**src/rtl/output_ctrl.sv**
```systemverilog
// 2-to-1 output controller: two 4-phase input ports with one-entry buffers merged onto one 4-phase output.
// Define OUTPUT_CTRL_RR_EN for round-robin arbitration; otherwise port 1 has fixed priority.
module output_ctrl #(
    parameter int WIDTH_packet = 14
) (
    input  logic                    clk,
    input  logic                    rst_n,
    input  logic                    in1_req,
    input  logic [WIDTH_packet-1:0] in1_data,
    output logic                    in1_ack,
    input  logic                    in2_req,
    input  logic [WIDTH_packet-1:0] in2_data,
    output logic                    in2_ack,
    output logic                    out_req,
    output logic [WIDTH_packet-1:0] out_data,
    input  logic                    out_ack
);

    typedef enum logic [1:0] {
        IDLE,
        REQ,
        RET
    } state_t;

    state_t                  state_q, state_d;
    logic [WIDTH_packet-1:0] buf1_q, buf1_d;
    logic [WIDTH_packet-1:0] buf2_q, buf2_d;
    logic                    v1_q, v1_d;
    logic                    v2_q, v2_d;
    logic                    ack1_q, ack1_d;
    logic                    ack2_q, ack2_d;
    logic                    out_req_q, out_req_d;
    logic [WIDTH_packet-1:0] out_data_q, out_data_d;
    logic                    prefer1;
    logic                    grant1;
`ifdef OUTPUT_CTRL_RR_EN
    logic                    last_grant_q, last_grant_d;
`endif

    always_comb begin
        state_d    = state_q;
        buf1_d     = buf1_q;
        buf2_d     = buf2_q;
        v1_d       = v1_q;
        v2_d       = v2_q;
        ack1_d     = ack1_q;
        ack2_d     = ack2_q;
        out_req_d  = out_req_q;
        out_data_d = out_data_q;
`ifdef OUTPUT_CTRL_RR_EN
        last_grant_d = last_grant_q;
        prefer1      = last_grant_q;
`else
        prefer1      = 1'b1;
`endif
        grant1 = v1_q && (!v2_q || prefer1);

        // Captures only look at pre-edge valid bits, so a buffer freed this edge refills next edge.
        if (in1_req && !ack1_q && !v1_q) begin
            buf1_d = in1_data;
            v1_d   = 1'b1;
            ack1_d = 1'b1;
        end else if (!in1_req && ack1_q) begin
            ack1_d = 1'b0;
        end

        if (in2_req && !ack2_q && !v2_q) begin
            buf2_d = in2_data;
            v2_d   = 1'b1;
            ack2_d = 1'b1;
        end else if (!in2_req && ack2_q) begin
            ack2_d = 1'b0;
        end

        case (state_q)
            IDLE: begin
                if (v1_q || v2_q) begin
                    if (grant1) begin
                        out_data_d = buf1_q;
                        v1_d       = 1'b0;
                    end else begin
                        out_data_d = buf2_q;
                        v2_d       = 1'b0;
                    end
`ifdef OUTPUT_CTRL_RR_EN
                    last_grant_d = !grant1;
`endif
                    out_req_d = 1'b1;
                    state_d   = REQ;
                end
            end
            REQ: begin
                if (out_ack) begin
                    out_req_d = 1'b0;
                    state_d   = RET;
                end
            end
            RET: begin
                if (!out_ack) begin
                    state_d = IDLE;
                end
            end
            default: begin
                state_d = IDLE;
            end
        endcase
    end

    // last_grant resets to port 2 so that port 1 wins the first tie.
    always_ff @(posedge clk or negedge rst_n) begin
        if (!rst_n) begin
            state_q    <= IDLE;
            buf1_q     <= '0;
            buf2_q     <= '0;
            v1_q       <= 1'b0;
            v2_q       <= 1'b0;
            ack1_q     <= 1'b0;
            ack2_q     <= 1'b0;
            out_req_q  <= 1'b0;
            out_data_q <= '0;
`ifdef OUTPUT_CTRL_RR_EN
            last_grant_q <= 1'b1;
`endif
        end else begin
            state_q    <= state_d;
            buf1_q     <= buf1_d;
            buf2_q     <= buf2_d;
            v1_q       <= v1_d;
            v2_q       <= v2_d;
            ack1_q     <= ack1_d;
            ack2_q     <= ack2_d;
            out_req_q  <= out_req_d;
            out_data_q <= out_data_d;
`ifdef OUTPUT_CTRL_RR_EN
            last_grant_q <= last_grant_d;
`endif
        end
    end

    assign in1_ack  = ack1_q;
    assign in2_ack  = ack2_q;
    assign out_req  = out_req_q;
    assign out_data = out_data_q;

endmodule
```
**config.mk**
```make
export PLATFORM = ihp-sg13g2
export DESIGN_NAME = output_ctrl
export DESIGN_NICKNAME = d
export VERILOG_FILES = /design/src/rtl/output_ctrl.sv
export SDC_FILE = /design/constraint.sdc
export NUM_CORES = 1
export LEC_CHECK = 0
export ABC_AREA = 1
export BUFFER_PORTS_ARGS = -buffer_cell sg13g2_buf_2
export CAP_MARGIN = 20
export CORE_MARGIN = 20
export CORE_UTILIZATION = 54
export DETAILED_ROUTE_END_ITERATION = 10
export PLACE_DENSITY = 0.8
export SETUP_SLACK_MARGIN = 0.15
export SYNTH_ARGS = -nofsm -noshare
export SYNTH_HDL_FRONTEND = slang
export SYNTH_SLANG_ARGS = --single-unit
```
**constraint.sdc**
```tcl
create_clock -name clk -period 1.3 [get_ports clk]
set_clock_uncertainty 0.15 [all_clocks]
set_input_delay 0.065 -clock clk [delete_from_list [all_inputs] [get_ports clk]]
set_output_delay 0.065 -clock clk [all_outputs]
set_load 0.01 [all_outputs]
```
### Yosys cells after proc, flatten, opt, wreduce, memory -nomap -nowiden

Index checks and enable logic that the tools add are counted.

* equality and inequality tests: 5
* mux-type cells: 20
* reductions and logical operators: 20

Operator list (count)
* $mux 1: 14
* $mux 14: 1
* $logic_and 1x1->1: 6
* $logic_not 1->1: 6
* $mux 2: 3
* $ne 2x2->1 const B: 3
* $pmux 2 s3: 1
* $reduce_and 3->1: 2
* $reduce_bool 2->1: 3
* $eq 2x1->1 const B: 1
* $eq 2x2->1 const B: 1
* $logic_not 2->1: 1
* $pmux 1 s2: 1
* $reduce_and 2->1: 1
* $logic_or 1x1->1: 1

* bits in registers: 49
* input port bits: 33
* output and inout bits: 17
* logic and storage cells: 54

### Depth between registers and ports, before layout

Gate-level depths: netlist of the first run.

* depth after elaboration: 7
* gate-level depth with buffers: 7
* mapped depth without buffers: 5

### Worst setup path before layout of the first run

No wires, ideal clock.

* path kind: flip-flop to flip-flop
* start point: register v1_q (netlist: grant1)
* end point: register buf1_q[10]
* setup time: 0.115 ns
* data arrival time: 0.648 ns
* required time: 1.035 ns
* slack: 0.387 ns
* stages on the path, launching flop included: 6
* buffers on the path: 2
* clock period less this slack: 0.913 ns
* path through: dfrbpq_1 buf_16 nor3_2 buf_8 nand2_2 nand2_2

* longest elaborated chain between the ends: 2

Ends and longest elaborated chain
* start, declared: line 28 `logic v1_q, v1_d;`
* start signal, assigned: line 128 `v1_q <= v1_d;`
* $logic_not 1->1: line 59 `if (in1_req && !ack1_q && !v1_q) begin`
* $logic_and 1x1->1: line 59
* end signal, assigned: line 126 `buf1_q <= buf1_d;`
* end, declared: line 26 `logic [WIDTH_packet-1:0] buf1_q, buf1_d;`

No other way between the ends.
A chain may end at the register's enable or synchronous reset.

### Worst setup path in the final report of the first run

* start point: input port in2_req
* end point: register buf2_q[5]

* longest elaborated chain between the ends: 2

Ends and longest elaborated chain
* start, declared: line 11 `input logic in2_req,`
* $logic_and 1x1->1 (2 in series): line 67 `if (in2_req && !ack2_q && !v2_q) begin`
* end signal, assigned: line 127 `buf2_q <= buf2_d;`
* end, declared: line 27 `logic [WIDTH_packet-1:0] buf2_q, buf2_d;`

No other way between the ends.

==> results.cfg, run 1 <==
[global_route]
grt_use_total_pct = 6.842
grt.overflow.total = 0
grt_max_degree = 9
grt_pass1_vias = 1949
antenna_found_initial = 0
grt_pass1_wl_mm = 12.02

[layout]
diodes = 0
fillerInstances = 329
fin_nets = 398
layout-drive-gt1-share_pct = 24.59
syn2layout_area_growth_pct = 28.18

[synth]
synth_cell_type_count = 17
ys_ff_latch = 49
ys_seq_area_share_pct = 58.15
synth_nets = 292
avgSynthCellArea_um2 = 15.94
postSynthCellCount = 259
syn_area_um2 = 4128
yosysWarnings = 1

[placed_design]
preCtsSetupSlack_ps = 181.9
place_congestion = 0.4956
place_hpwl_mm = 5.670
io_buffers = 49

[run]
cap_violations = 0

[setup_path]
slowest_delay_ps = 360
worstPathCellList = dlygate4sd3_1 -> buf_2 -> inv_1 -> nor3_2 -> buf_2 -> nand2_1 -> nand2_1
r2r_slack_ps = 250
crit_required_ps = 1260
crit_type = in -> reg
slowest_stage = dlygate4sd3_1
cp.arrival_ps = 1050
critical_path.startpoint_type = primary input
crit_fanout = 8
endpoint_kind = flop

[timing]
hold_slack_ps = 140.7
final_hold_viol_count = 0
rsz0062_at_grt = false
fin_tns_setup_ps = 0
min_period_over_period_pct = 84.05
worst_slack_ps = 207.4
setup_violations = 0
drv_slew = 0
drv_fanout = 0
max-slew-margin-rel_pct = 90.77
fmax_ghz = 0.9152
period_minus_slack_ps = 1093
worst_pin_slew_ps = 231.4

[detailed_routing]
drtPass1Iterations = 4
drtAntennaViolNets = 0
dr_wl_metal4_um = 105
routed_wl_mm = 7.532
drt_iter0_drc = 44
drc_errors = 0
post_drt_wl_per_cell_um = 20.36
via_per_inst = 5.024
wl_metal3_mm = 3.090
wirelength_metal2_mm = 4.335
num_vias = 1859

[clock_tree]
cts_tree = built
numCtsBuffers = 9
cts_root_buf = buf_4
clkTransAtPathRegs_ps = 50
htree_levels = 3
clock_latency_ps = 230
ctsLongestPathBuffers = 2
cts.sinks = 49

[power]
peakVddDrop_mv = 7.591
power_frac_clock_pct = 11.4
p_total_mw = 5.209
p_per_area_nw_per_um2 = 984.6
p_sw_share_pct = 26.28
pwr-share-seq_pct = 61.9
cellInternalPower_mw = 3.840
combPwrFrac_pct = 26.7
p_leak_nw = 158.8
p_sw_mw = 1.369

[min_path]
holdCritPathClass = reg -> reg

[floorplanning]
coreArea_um2 = 7225
die_y_um = 127.4
tap_cells = 0
start_util_pct = 57.13
rows = 22
die-area_um2 = 16240
die_w_um = 127.4
io-pin-count = 50

[status]
status = finished, final reports clean
-- worst max-delay path, delay by kind of cell --
kind	cells	cell delay [ps]
buf+inv	4	690
simple gates	3	310
-- power by group through the flow --
stage               clock network [mW]  logic (mW)  registers, mW
floorplan                            0       0.964           3.22
global placement                     0        1.28           3.22
detailed placement                   0        1.34           3.25
CTS                              0.603        1.40           3.22
global route                     0.664        1.59           3.27
finish                           0.593        1.39           3.22
-- timing repair --
action,in CTS,in global routing
setup buffers,0,2
endpoints found under the setup margin,0,8
hold buffers,32,0
endpoints found under the hold margin,38,0
gates resized for setup,0,0
-- flip-flops by register name, indices dropped and copies added (netlist names) --
name,cells
out_data,14
v2_q,1
grant1,1
in1_ack,1
out_req,1
in2_ack,1
buf1_q,14
buf2_q,14
state_q,2
-- cell families (layout without fill, tap and decap cells) --
group	count (synthesis)	after routing	share of synthesized area (%)
AOI/OAI and AO/OA	3	3	0.6593
buffers and inverters	19	130	5.407
DFF	49	49	58.15
and+or+nand+nor	188	188	35.78
-- final cells by class --
type | instances | area, um^2 | share of cell area [%]
flip-flops and latches | 49 | 2400 | 45.37
clock buffers | 9 | 130.6 | 2.469
clock inverters | 7 | 38.10 | 0.7202
repair buffers | 106 | 1161 | 21.95
multi-input cells | 191 | 1504 | 28.43
inverters | 8 | 56.25 | 1.063
-- metal layers --
layer | track usage (%) | up-vias | share of wire [%]
Metal5 | 0 | - | 0
Metal4 | 0 | 0 | 1.4
Metal3 | 9.596 | 26 | 41
Metal2 | 18.98 | 795 | 58
Metal1 | - | 1038 | -
-- cells in the final DEF, fill, tap and decap left out, drive strengths merged --
cell	n
nand2	177
inv	15
nand2b	1
dlygate4sd3	32
nor3	3
a21oi	2
nor2	3
dfrbpq	49
o21ai	1
nand3	4
buf	83
-- worst paths after layout --
| check | start | to | depth (start not counted) |
|---|---|---|---|
| max | in2_req | buf2_q[5]$_DFFE_PN0P_ | 7 |
| min | out_req$_DFFE_PN0P_ | out_req$_DFFE_PN0P_ | 2 |
| max reg2reg | grant1$_DFF_PN0_ | out_data[4]$_DFFE_PN0P_ | 5 |
| min reg2reg | out_req$_DFFE_PN0P_ | out_req$_DFFE_PN0P_ | 2 |
| max in group asynchronous | rst_n | buf2_q[5]$_DFFE_PN0P_ | 4 |
| min in group asynchronous | rst_n | out_data[12]$_DFFE_PN0P_ | 2 |
-- through the flow --
step	std cells	util, %	instance area [um^2]
floorplan	259	-	4128
global placement	320	63.46	4585
detailed placement	320	63.46	4585
CTS	368	73.03	5276
global route	370	73.23	5291
finish	370	73.23	5291
-- cell usage after synthesis --
| cell | instances | area [um^2] |
|---|---|---|
| inv_1 | 7 | 38.10 |
| nand3_1 | 4 | 36.29 |
| buf_8 | 1 | 23.59 |
| nand2_2 | 21 | 228.6 |
| buf_16 | 1 | 45.36 |
| nand2_1 | 156 | 1132 |
| nand2b_1 | 1 | 9.072 |
| nor2_2 | 2 | 21.77 |
| inv_8 | 1 | 18.14 |
| dfrbpq_1 | 49 | 2400 |
| a21oi_1 | 2 | 18.14 |
| buf_2 | 6 | 54.43 |
| nor3_1 | 1 | 9.072 |
| buf_4 | 3 | 43.55 |
| nor3_2 | 2 | 32.66 |
| nor2_1 | 1 | 7.258 |
| o21ai_1 | 1 | 9.072 |
Note: power is estimated with default switching activity, not from simulation.
==> inputs of run 2 (changes only) <==
Settings changed: CORE_UTILIZATION 54 to 49, PLACE_DENSITY 0.8 to 0.77.
Clock period 1.3 ns to 0.9 ns, I/O delays scaled along.
==> results.cfg, run 2 (synthesis gave the netlist of run 1 again) <==
[timing]
worst_pin_slew_ps = 144.9
final_hold_viol_count = 1
drv_slew = 0
hold_slack_ps = -22.41
max-slew-margin-rel_pct = 94.22
fmax_ghz = 1.064
min_period_over_period_pct = 104.4
period_minus_slack_ps = 940.0
rsz0062_at_grt = true
drv_fanout = 0
setup_violations = 10
worst_slack_ps = -40.02

[global_route]
grt_max_degree = 9
grt_pass1_vias = 2064
grt.overflow.total = 0
grt_pass1_wl_mm = 12.66
grt_use_total_pct = 6.575
antenna_found_initial = 0

[layout]
syn2layout_area_growth_pct = 43.52
register_area_um2 = 2429
final_common_cell = nand2_1
multi_input_area_um2 = 1711
fillerInstances = 324
layout-drive-gt1-share_pct = 47.45
layoutNonFillerInstCount = 392
fin_nets = 420
layout_common_cells = 100 x nand2_1, 77 x nand2_2, 58 x buf_2
diodes = 0

[placed_design]
io_buffers = 49
place_congestion = 0.5013
dp_cells = 321
place_hpwl_mm = 5.530

[clock_tree]
numCtsBuffers = 9
clkTransAtPathRegs_ps = 50
cts_tree = built
cts.sinks = 49
ctsLongestPathBuffers = 2
clock_latency_ps = 230
cts_root_buf = buf_4
htree_levels = 3

[setup_path]
path_delay_family = buffers and inverters
cp.buffers_inverters = 3
endpoint_kind = flop
cp.arrival_ps = 910
critical_path.startpoint_type = flop
crit_fanout = 8
slowest_stage = dfrbpq_2
crit_required_ps = 870
slowest_delay_ps = 200
worstPathCellList = buf_2 -> nor3_2 -> buf_2 -> buf_8 -> nand2_2 -> nand2_2
crit_type = reg -> reg

[detailed_routing]
drtAntennaViolNets = 0
drtPass1Iterations = 4
post_drt_wl_per_cell_um = 21.66
via_per_inst = 5.128
drc_errors = 0
drt_iter0_drc = 106
num_vias = 2010
routed_wl_mm = 8.489

[floorplanning]
tap_cells = 0
coreArea_um2 = 7929
start_util_pct = 52.06
die-area_um2 = 17370
die_y_um = 131.8
io-pin-count = 50
rows = 23
die_w_um = 131.8

[run]
cap_violations = 0

[power]
peakVddDrop_mv = 24.52
p_leak_nw = 183.6
p_per_area_nw_per_um2 = 1430

[status]
failed_checks = hold timing, setup timing
status = complete, but fails checks

[min_path]
holdCritPathClass = in -> reg
[run 2: cell types whose count changed in the layout (fill, tap and decap cells not counted), sizes merged]
cell,delta
dlygate4sd2,+1
buf,+16
dlygate4sd3,+5
[run 2: final timing paths]
path / startpoint / cells after the start / slack [ps] / endpoint
hold reg to reg: out_data[3]$_DFFE_PN0P_ / 2 / 140 / out_data[3]$_DFFE_PN0P_
setup reg to reg: v2_q$_DFF_PN0_ / 6 / -40 / buf2_q[6]$_DFFE_PN0P_
max in group asynchronous: rst_n / 3 / 140 / buf1_q[9]$_DFFE_PN0P_
hold / removal: in2_req / 4 / -20 / v2_q$_DFF_PN0_
setup / recovery: v2_q$_DFF_PN0_ / 6 / -40 / buf2_q[6]$_DFFE_PN0P_
min in group asynchronous: rst_n / 2 / 50 / out_data[7]$_DFFE_PN0P_
[run 2: power breakdown]
group	internal [mW]	switching, mW	total (mW)
Clock	0.392	0.484	0.876
Combinational	1.37	1.45	2.82
Sequential	4.35	0.422	4.77
Total	6.11	2.36	8.47
[run 2: final cells by class]
type                    count  area share [%]
clock buffers               9           2.205
clock inverters             7          0.6432
inverters                   8           1.133
multi-input cells         191           28.88
flip-flops and latches     49           41.01
repair buffers            128           26.13
[run 2: routing by layer]
layer | GRT usage, % | vias up | wire length (um)
Metal2 | 17.09 | 884 | 4715
Metal4 | 0 | 2 | 166
Metal5 | 0 | - | 10
Metal3 | 10.09 | 40 | 3597
Metal1 | - | 1084 | -
[run 2: repair_timing]
item,CTS,global route
hold buffers,36,2
endpoints found under the setup margin,47,63
resized for setup,38,35
pin swaps,6,8
endpoints found under the hold margin,39,7
setup buffers,8,9
[run 2: worst min-delay path: stages]
cell and delay [ps]:
buf_2 70, nand3_1 80, buf_1 80, nand2_1 40
[run 2: through the flow]
stage	TNS [ps]	power (mW)	util [%]	setup WS, ps	instance area [um^2]
after floorplan	0	6.252	-	23.38	4266
after CTS	0	8.143	72.11	24.57	5717
after detailed placement	-9.041	6.808	59.86	-8.328	4746
after global routing	-1659	8.906	74.71	-82.39	5924
final	-321.8	8.472	74.71	-40.02	5924
after global placement	0	6.734	59.86	21.49	4746
